This run uses the IHP SG13G2 PDK with a modified .lib file. The gates' delay, capacitance and power values were changed, so the results differ from those of the original IHP SG13G2. The other PDK files (.lef, .gds, wire RC) are unchanged.

==> config.mk <==
export PLATFORM = ihp-sg13g2
export DESIGN_NAME = nt_node_monitor
export DESIGN_NICKNAME = d
export VERILOG_FILES = /design/src/rtl/nt_node_monitor.sv
export SDC_FILE = /design/constraint.sdc
export NUM_CORES = 1
export LEC_CHECK = 0
export BUFFER_PORTS_ARGS = -buffer_cell sg13g2_buf_2
export CORE_MARGIN = 20
export CORE_UTILIZATION = 39
export CTS_BUF_LIST = sg13g2_buf_16
export DETAILED_ROUTE_END_ITERATION = 12
export GPL_TIMING_DRIVEN = 0
export LIB_FILES = /design/modified/sg13g2_stdcell_typ_1p20V_25C.lib
export PLACE_DENSITY = 0.72
export SKIP_CTS_REPAIR_TIMING = 1
export SLEW_MARGIN = 20
export SYNTH_ARGS = -nofsm -noshare
export SYNTH_HDL_FRONTEND = slang
export SYNTH_SLANG_ARGS = --single-unit
==> constraint.sdc <==
create_clock -name I1470_clk -period 0.8 [get_ports I1470_clk]
set_input_delay 0.04 -clock I1470_clk [delete_from_list [all_inputs] [get_ports I1470_clk]]
set_output_delay 0.04 -clock I1470_clk [all_outputs]
set_load 0.05 [all_outputs]
==> src/rtl/nt_node_monitor.sv <==
// nt_node_monitor
// W-channel Nt-node datapath with an optional activity monitor.
//
// Each channel registers b/c/d, forms a gated term with the unregistered
// a_in, and combines the registered gate term with a DEPTH-stage delayed
// reference path:
//     node_out[i] = dl[i] & ~qg[i]
//
// The monitor counts "hit" cycles over windows of 2^WIN_W enabled cycles.
// A hit is a cycle where mon_en=1 and any channel of node_out is high.
// It reports the count of the last completed window, saturating at
// 2^CNT_W-1. It flags the window as rare when that count is below THRESH.
//
// Build option: define NT_NODE_MON_EN to include the monitor. Without it,
// hit_cnt, rare_flag and win_done are tied to 0, mon_en and mon_clr are
// ignored, and the node_out datapath is unchanged.
//
// Ports:
//   I1470_clk  in   1      clock, rising edge
//   I1477_rst  in   1      synchronous active-low reset
//   a_in       in   W      gate term, used combinationally
//   b_in       in   W      enable term, registered
//   c_in       in   W      select term, registered
//   d_in       in   W      reference term, registered then delayed
//   mon_en     in   1      monitor counts only when high
//   mon_clr    in   1      synchronous monitor restart
//   node_out   out  W      combined node value per channel
//   hit_cnt    out  CNT_W  hits in the last completed window
//   rare_flag  out  1      last completed window had hits < THRESH
//   win_done   out  1      one-cycle pulse when a window closes
module nt_node_monitor #(
  parameter int W      = 4,
  parameter int DEPTH  = 2,
  parameter int CNT_W  = 8,
  parameter int WIN_W  = 10,
  parameter int THRESH = 4
) (
  input  logic             I1470_clk,
  input  logic             I1477_rst,
  input  logic [W-1:0]     a_in,
  input  logic [W-1:0]     b_in,
  input  logic [W-1:0]     c_in,
  input  logic [W-1:0]     d_in,
  input  logic             mon_en,
  input  logic             mon_clr,
  output logic [W-1:0]     node_out,
  output logic [CNT_W-1:0] hit_cnt,
  output logic             rare_flag,
  output logic             win_done
);

  logic [W-1:0]            r_rb;
  logic [W-1:0]            r_rc;
  logic [W-1:0]            r_rd;
  logic [W-1:0]            r_qg;
  logic [DEPTH-1:0][W-1:0] r_dl;
  logic [W-1:0]            w_g;

  // a_in arrives one cycle after the b/c it qualifies.
  assign w_g = r_rb & ~(r_rc & a_in);

  always_ff @(posedge I1470_clk) begin
    if (!I1477_rst) begin
      r_rb <= '0;
      r_rc <= '0;
      r_rd <= '0;
      r_qg <= '0;
      r_dl <= '0;
    end else begin
      r_rb  <= b_in;
      r_rc  <= c_in;
      r_rd  <= d_in;
      r_qg  <= w_g;
      r_dl[0] <= r_rd;
      for (int s = 1; s < DEPTH; s++) begin
        r_dl[s] <= r_dl[s-1];
      end
    end
  end

  assign node_out = r_dl[DEPTH-1] & ~r_qg;

`ifdef NT_NODE_MON_EN
  localparam logic [CNT_W-1:0] CNT_MAX = {CNT_W{1'b1}};
  localparam logic [WIN_W-1:0] WC_MAX  = {WIN_W{1'b1}};

  logic [CNT_W-1:0] r_cur;
  logic [WIN_W-1:0] r_wc;
  logic [CNT_W-1:0] r_hit_cnt;
  logic             r_rare;
  logic             r_done;
  logic             w_hit;
  logic [CNT_W-1:0] w_cur_next;

  assign w_hit = mon_en & (|node_out);

  // Saturating increment; also provides the closing value, so a hit on
  // the last window cycle is credited to the window that is closing.
  assign w_cur_next = (r_cur == CNT_MAX) ? r_cur : r_cur + CNT_W'(w_hit);

  always_ff @(posedge I1470_clk) begin
    if (!I1477_rst) begin
      r_cur     <= '0;
      r_wc      <= '0;
      r_hit_cnt <= '0;
      r_rare    <= 1'b0;
      r_done    <= 1'b0;
    end else if (mon_clr) begin
      // Restart the window; the last reported result is kept.
      r_cur  <= '0;
      r_wc   <= '0;
      r_done <= 1'b0;
    end else begin
      r_done <= 1'b0;
      if (mon_en) begin
        if (r_wc == WC_MAX) begin
          r_hit_cnt <= w_cur_next;
          r_rare    <= (32'(w_cur_next) < 32'(THRESH));
          r_done    <= 1'b1;
          r_cur     <= '0;
          r_wc      <= '0;
        end else begin
          r_wc  <= r_wc + 1'b1;
          r_cur <= w_cur_next;
        end
      end
    end
  end

  assign hit_cnt   = r_hit_cnt;
  assign rare_flag = r_rare;
  assign win_done  = r_done;
`else
  logic w_unused;
  assign w_unused  = mon_en ^ mon_clr;
  assign hit_cnt   = '0;
  assign rare_flag = 1'b0;
  assign win_done  = 1'b0;
`endif

endmodule
==> ihp-sg13g2_excerpts/config.mk <==
# Excerpt of ihp-sg13g2/config.mk
# A value set with ?= is a default, which the design's own settings replace.
export DONT_USE_CELLS += \
sg13g2_lgcp_1 \
sg13g2_sighold \
sg13g2_slgcp_1 \
sg13g2_dfrbp_2
export CORE_MARGIN ?= 17.5
export PLACE_DENSITY ?= 0.65
export MIN_ROUTING_LAYER    ?= Metal2
export MAX_ROUTING_LAYER    ?= Metal5
==> ihp-sg13g2_excerpts/tech.lef <==
# Excerpt of ihp-sg13g2/lef/sg13g2_tech.lef
LAYER Metal2
  TYPE ROUTING ;
  DIRECTION VERTICAL ;
  PITCH 0.48 ;
  WIDTH 0.20 ;
END Metal2
LAYER Metal3
  TYPE ROUTING ;
  DIRECTION HORIZONTAL ;
  PITCH 0.42 ;
  WIDTH 0.20 ;
END Metal3
LAYER Metal4
  TYPE ROUTING ;
  DIRECTION VERTICAL ;
  PITCH 0.48 ;
  WIDTH 0.20 ;
END Metal4
LAYER Metal5
  TYPE ROUTING ;
  DIRECTION HORIZONTAL ;
  PITCH 0.42 ;
  WIDTH 0.20 ;
END Metal5
# Excerpt of ihp-sg13g2/lef/sg13g2_stdcell.lef
SITE CoreSite
  CLASS CORE ;
  SIZE 0.48 BY 3.78 ;
END CoreSite
==> ihp-sg13g2_excerpts/setRC.tcl <==
# Excerpt of ihp-sg13g2/setRC.tcl
# Resistance in kohm and capacitance in pF, per um of wire. Final timing uses extracted values instead.
set_layer_rc -layer Metal2 -resistance 2.53519E-03 -capacitance 1.69121E-04
set_layer_rc -layer Metal3 -resistance 1.54329E-03 -capacitance 1.82832E-04
set_layer_rc -layer Metal4 -resistance 6.31424E-04 -capacitance 1.66454E-04
set_layer_rc -layer Metal5 -resistance 6.84051E-04 -capacitance 8.57431E-05
set_wire_rc -signal -resistance 2.07259E-03 -capacitance 1.73072E-04
set_wire_rc -clock -resistance 2.48603E-03 -capacitance 1.44812E-04
==> ihp-sg13g2_excerpts/modified/cells.lib <==
/* modified .lib: these are not the original PDK's values */
/* Excerpt of the modified library that the flow read. It holds, for a selection of cell families,
   the type with the most instances after synthesis. It also covers part of the worst setup path
   after layout. Delay tables are given for some arcs of that path, cut to the rows and columns near
   its slews and loads. Further tables are examples, with their first few index points only.
   Everything else is left out. */
/* /design/modified/sg13g2_stdcell_typ_1p20V_25C.lib (modified) */
library (sg13g2_stdcell_typ_1p20V_25C) {
  delay_model : table_lookup;
  capacitive_load_unit (1,pf);
  leakage_power_unit : "1pW";
  time_unit : "1ns";
  voltage_unit : "1V";
  input_threshold_pct_fall : 50;
  input_threshold_pct_rise : 50;
  nom_voltage : 1.2;
  output_threshold_pct_fall : 50;
  output_threshold_pct_rise : 50;
  slew_lower_threshold_pct_fall : 20;
  slew_lower_threshold_pct_rise : 20;
  slew_upper_threshold_pct_fall : 80;
  slew_upper_threshold_pct_rise : 80;
  power_lut_template (POWER_7x7ds1) {
    variable_1 : input_transition_time;
    variable_2 : total_output_net_capacitance;
  }
  lu_table_template (TIMING_DELAY_7x7ds1) {
    variable_1 : input_net_transition;
    variable_2 : total_output_net_capacitance;
  }
  power_lut_template (passive_POWER_7x1ds1) {
    variable_1 : input_transition_time;
  }
  cell (sg13g2_a21oi_1) {
    area : 9.072;
    cell_leakage_power : 183.163;
    pin (Y) {
      direction : "output";
      function : "!((A1*A2)+B1)";
      timing () {
        related_pin : "A1";
        timing_sense : negative_unate;
        timing_type : combinational;
        cell_rise (TIMING_DELAY_7x7ds1) {
          index_1 ("0.0186, 0.0966");
          index_2 ("0.001, 0.0234");
          values ( \
            "0.0300225, 0.11437", \
            "0.0464946, 0.135144" \
          );
        }
      }
    }
    pin (A1) {
      direction : "input";
      capacitance : 0.00379754;
    }
    pin (A2) {
      direction : "input";
      capacitance : 0.00384236;
    }
    pin (B1) {
      direction : "input";
      capacitance : 0.00362665;
    }
  }
  cell (sg13g2_and2_1) {
    area : 9.072;
    cell_leakage_power : 140.362;
    pin (X) {
      direction : "output";
      function : "(A*B)";
      timing () {
        related_pin : "A";
        timing_sense : positive_unate;
        timing_type : combinational;
        cell_rise (TIMING_DELAY_7x7ds1) {
          index_1 ("0.0186, 0.0966, 0.174");
          index_2 ("0.001, 0.0234");
          values ( \
            "0.0656345, 0.133731", \
            "0.0975023, 0.166563", \
            "0.118415, 0.188293" \
          );
        }
      }
      internal_power () {
        related_pin : "B";
        rise_power (POWER_7x7ds1) {
          index_1 ("0.0186, 0.0966, 0.174");
          index_2 ("0.001, 0.0234");
          values ( \
            "0.00421153, 0.00442844", \
            "0.00407866, 0.00427283", \
            "0.00405445, 0.00421631" \
          );
        }
      }
    }
    pin (A) {
      direction : "input";
      capacitance : 0.0031782;
    }
    pin (B) {
      direction : "input";
      capacitance : 0.00317015;
    }
  }
  cell (sg13g2_buf_1) {
    area : 7.2576;
    cell_leakage_power : 89.3568;
    pin (X) {
      direction : "output";
      function : "A";
      internal_power () {
        related_pin : "A";
        rise_power (POWER_7x7ds1) {
          index_1 ("0.0186, 0.0966, 0.174");
          index_2 ("0.001, 0.0234");
          values ( \
            "0.00411438, 0.00440958", \
            "0.003919, 0.00416096", \
            "0.00394635, 0.00412385" \
          );
        }
      }
    }
    pin (A) {
      direction : "input";
      capacitance : 0.00208232;
    }
  }
  cell (sg13g2_buf_2) {
    area : 9.072;
    pin (X) {
      direction : "output";
      function : "A";
      timing () {
        related_pin : "A";
        timing_sense : positive_unate;
        timing_type : combinational;
        cell_rise (TIMING_DELAY_7x7ds1) {
          index_1 ("0.0186, 0.0966");
          index_2 ("0.0468, 0.078");
          values ( \
            "0.0845553, 0.113878", \
            "0.110364, 0.139655" \
          );
        }
      }
    }
    pin (A) {
      direction : "input";
      capacitance : 0.00240972;
    }
  }
  cell (sg13g2_dfrbpq_1) {
    area : 48.9888;
    cell_leakage_power : 505.411;
    pin (Q) {
      direction : "output";
      function : "IQ";
      timing () {
        related_pin : "CLK";
        timing_sense : non_unate;
        timing_type : rising_edge;
        cell_rise (TIMING_DELAY_7x7ds1) {
          index_1 ("0.0186, 0.0966");
          index_2 ("0.001, 0.0234");
          values ( \
            "0.109418, 0.155089", \
            "0.135718, 0.181791" \
          );
        }
      }
    }
    pin (CLK) {
      direction : "input";
      capacitance : 0.00318513;
      internal_power () {
        rise_power (passive_POWER_7x1ds1) {
          index_1 ("0.0186, 0.0966");
          values ( \
            "0.00607574, 0.00586328" \
          );
        }
      }
    }
    pin (D) {
      direction : "input";
      capacitance : 0.00163256;
    }
    pin (RESET_B) {
      direction : "input";
      capacitance : 0.00584966;
    }
    ff (IQ,IQN) {
      clear : "RESET_B'";
      clocked_on : "CLK";
      next_state : "D";
    }
  }
  cell (sg13g2_nand2_1) {
    area : 7.2576;
    cell_leakage_power : 130.805;
    pin (Y) {
      direction : "output";
      function : "!(A*B)";
      timing () {
        related_pin : "A";
        timing_sense : negative_unate;
        timing_type : combinational;
        cell_rise (TIMING_DELAY_7x7ds1) {
          index_1 ("0.0186, 0.0966, 0.174");
          index_2 ("0.001, 0.0234");
          values ( \
            "0.0179472, 0.0686196", \
            "0.0345274, 0.102315", \
            "0.0428016, 0.129013" \
          );
        }
      }
    }
    pin (A) {
      direction : "input";
      capacitance : 0.00346312;
    }
    pin (B) {
      direction : "input";
      capacitance : 0.00357374;
    }
  }
  cell (sg13g2_nor2b_1) {
    area : 9.072;
    cell_leakage_power : 173.243;
    pin (Y) {
      direction : "output";
      function : "!(A+!B_N)";
      timing () {
        related_pin : "B_N";
        timing_sense : positive_unate;
        timing_type : combinational;
        cell_rise (TIMING_DELAY_7x7ds1) {
          index_1 ("0.0186, 0.0966");
          index_2 ("0.001, 0.0234");
          values ( \
            "0.0445722, 0.125983", \
            "0.065366, 0.146931" \
          );
        }
      }
    }
    pin (A) {
      direction : "input";
      capacitance : 0.00251419;
    }
    pin (B_N) {
      direction : "input";
      capacitance : 0.0019487;
    }
  }
  cell (sg13g2_tiehi) {
    area : 7.2576;
    cell_leakage_power : 62.7114;
    pin (L_HI) {
      direction : "output";
      function : "1";
    }
  }
}
The following results are with the modified .lib, not the original.
# The excerpt's cells in the synthesized netlist
synth_cells_by_type:
  columns: ["cell", "count", "total_area_um2"]
  rows:
  - ["dfrbpq_1", 24, 1175.7]
  - ["and2_1", 20, 181.4]
  - ["buf_1", 10, 72.6]
  - ["nor2b_1", 4, 36.3]
  - ["a21oi_1", 3, 27.2]
  - ["nand2_1", 3, 21.8]
  - ["tiehi", 1, 7.3]
  - ["other types (4)", 6, 168.7]
  - ["total", 71, 1691.0]

# Worst setup path after layout, arc by arc
# With extracted wires. A load is pins plus wire; the timer also models wire resistance, so a delay can differ from the table's value at that load.
layout_path_start:
  path_kind: "register to output"
  launch_clock_arrival_ns: 0.0838
layout_path_arcs:
  columns: ["cell", "arc", "edge_in_out", "wire_delay_in_ns", "in_slew_ns", "output_load_pF", "arc_delay_ns", "t_out_ns"]
  rows:
  - ["dfrbpq_1", "CLK -> Q", "rise -> rise", 0.0000, 0.0136, 0.0033, 0.1124, 0.1962]
  - ["nor2b_1", "B_N -> Y", "rise -> rise", 0.0000, 0.0177, 0.0031, 0.0519, 0.2480]
  - ["buf_2", "A -> X", "rise -> rise", 0.0000, 0.0268, 0.0542, 0.0932, 0.3412]
layout_capture:
  arrival_time_ns: 0.3428
  t_required_ns: 0.7600
  setup_slack_ns: 0.4172

The following results are with the modified .lib, not the original.
==> results.yml <==
outcome:
  status: "finished, final reports clean"
placed_design:
  place_congestion: 0.5078
  port_buffers: 20
  placed_cell_area_mm2: 0.002119
pwr:
  pwr-share-seq: 0.451
  power.total_mw: 2.072
  leakage_nw: 122.4
  internal_power_mw: 1.634
  clock_power_share: 0.475
  power.share.switching: 0.2114
  p_sw_uw: 437.9
  powerDensity_mw_per_mm2: 883.1
  ir_drop_mv: 4.078
  p_comb_frac: 0.074
floorplan:
  ios: 34
  row_count: 16
  dieWidth_um: 105.8
  dieArea_mm2: 0.01120
  core_area_mm2: 0.003948
  initial_core_util: 0.4283
  die_y_um: 105.8
  tap_cells: 0
clocking:
  insertion_delay_ns: 0.08
  htreeDepth: 2
  clock_path_buffers: 2
  cts_tree: "built"
  numCtsBuffers: 5
  cts_sinks: 24
  clk_pin_slew_ns: 0.01
  cts_root_buf: "buf_16"
worst_setup_path:
  cp.required_ns: 0.76
  startpoint_type: "flip-flop"
  critPathKind: "flip-flop to output port"
  critPathCaptureType: "output port"
  worstPathMaxFanout: 1
  r2r_setup_slack_ns: 0.53
  worstPathArrival_ns: 0.34
timing:
  setup_viol_count_final: 0
  slew_viol_final: 0
  tightest_slew_ns: 0.1086
  hold_violations: 0
  period_share: 0.4785
  fanout_violations: 0
  clock_skew_ns: 0.0007312
  fmax_ghz: 2.612
  rsz0062_at_grt: "no"
  timing.slew.headroom: 0.9567
  layout_min_cycle_time_ns: 0.3828
  fin_setup_tns_ns: 0
grt:
  grt_start_max_net_pins: 9
  grt_pass1_vias: 515
  grt.overflow.total: 0
  grt_usage: 0.03110
  grt_pass1_wl_um: 3434
  antenna_found_initial: 0
cells_and_area:
  final_area_mm2: 0.002346
  diodes: 0
  drive_gt1_frac: 0.2308
  multi_input_area_um2: 292.1
  fillers: 205
  area.growth.synth_to_final_pct: 38.73
  nets: 152
  seq_area_mm2: 0.001176
synth:
  yosys_warnings: 1
  synth_top_cell_area_share: 0.6953
  yosys-top-cells-count: "24 x dfrbpq_1, 20 x and2_1, 10 x buf_1, 4 x nor2b_1"
  synth_flop_cell: "dfrbpq_1"
  yosysMostFrequentCell: "dfrbpq_1"
  yosys.cell_types.count: 11
  synth_top_cell_by_area: "dfrbpq_1"
  ys_top_cells_by_area: "dfrbpq_1 70%, and2_1 11%, buf_16 8.0%"
  netlist_area_mm2: 0.001691
  syn_avg_cell_area_um2: 23.82
  synth_seq_cells: 24
  syn_inst: 71
  ys_seq_area_frac: 0.6953
routing:
  drt_pass1_iterations: 4
  drt-total-wl_um: 2143
  dr.first_iter.drc_count: 12
  postRouteAntennaNets: 0
  wl_per_cell_um: 16.48
  metal2_length_um: 1219
  num_vias: 482
  routed-wl-metal4_um: 21
  wl_metal3_um: 901
  vias_per_cell: 3.708
  drcViolationCount: 0
min_path:
  hp-class: "input port to flip-flop"
job:
  cap_violations: 0
## through the flow
| stage | setup slack [ns] | hold WS [ns] | std cells | util |
|---|---|---|---|---|
| 2_1_floorplan | 0.4351 | 0.08675 | 103 | - |
| 3_3_place_gp | 0.5020 | 0.1300 | 123 | 0.5331 |
| 3_5_place_dp | 0.3774 | 0.1330 | 125 | 0.5368 |
| 4_1_cts | 0.4068 | 0.04226 | 130 | 0.5942 |
| 5_1_grt | 0.3821 | 0.04020 | 130 | 0.5942 |
| 6_report | 0.4172 | 0.04540 | 130 | 0.5942 |
## kinds of logic after synthesis
family / Yosys count / synth area share
other cells: 2 / 0.008584
simple gates: 28 / 0.1481
buf+inv: 13 / 0.1234
flops: 24 / 0.6953
compound gates: 4 / 0.02468
## flip-flops by register name (all words and copies together) (netlist names)
name / count
r_qg: 4
r_dl: 8
r_rd: 4
r_rb: 4
r_rc: 4
## power groups by stage
stage	registers, mW	logic [mW]	clock network, mW
after CTS	0.935	0.151	1.01
final	0.934	0.153	0.984
after floorplan	0.936	0.119	0
after global routing	0.937	0.168	1.06
after detailed placement	0.939	0.150	0
after global placement	0.937	0.147	0
## layout make-up
cell class / count / share of cell area
Timing Repair Buffer: 22 / 0.08353
Tie cell: 34 / 0.1052
Sequential cell: 24 / 0.5012
Buffer: 13 / 0.08894
Clock buffer: 5 / 0.09667
Multi-Input combinational cell: 32 / 0.1245
## per-layer routing
layer | track usage | share of wire
Metal2 | 0.08204 | 0.57
Metal3 | 0.04694 | 0.42
Metal4 | 0 | 0.0098
Metal5 | 0 | 0
## final timing paths
path | start | endpoint | cells after the start
max | r_dl[7] | node_out[3] | 2
min | a_in[3] | r_qg[3] | 2
max reg2reg | r_rb[3] | r_qg[3] | 2
min reg2reg | r_rc[1] | r_qg[1] | 1
## cell usage in the layout, fill, tap and decap left out, drive strengths merged
| cell | synthesis | layout |
|---|---|---|
| nand2 | 4 | 4 |
| tielo | 1 | 10 |
| tiehi | 1 | 24 |
| and2 | 20 | 20 |
| buf | 13 | 40 |
| dfrbpq | 24 | 24 |
| nor2b | 4 | 4 |
| a21oi | 4 | 4 |
## worst max-delay path, stage by stage (launching register included)
cell	delay, ns
dfrbpq_1	0.11
nor2b_1	0.05
buf_2	0.09
Power figures use the tool's default switching activity.
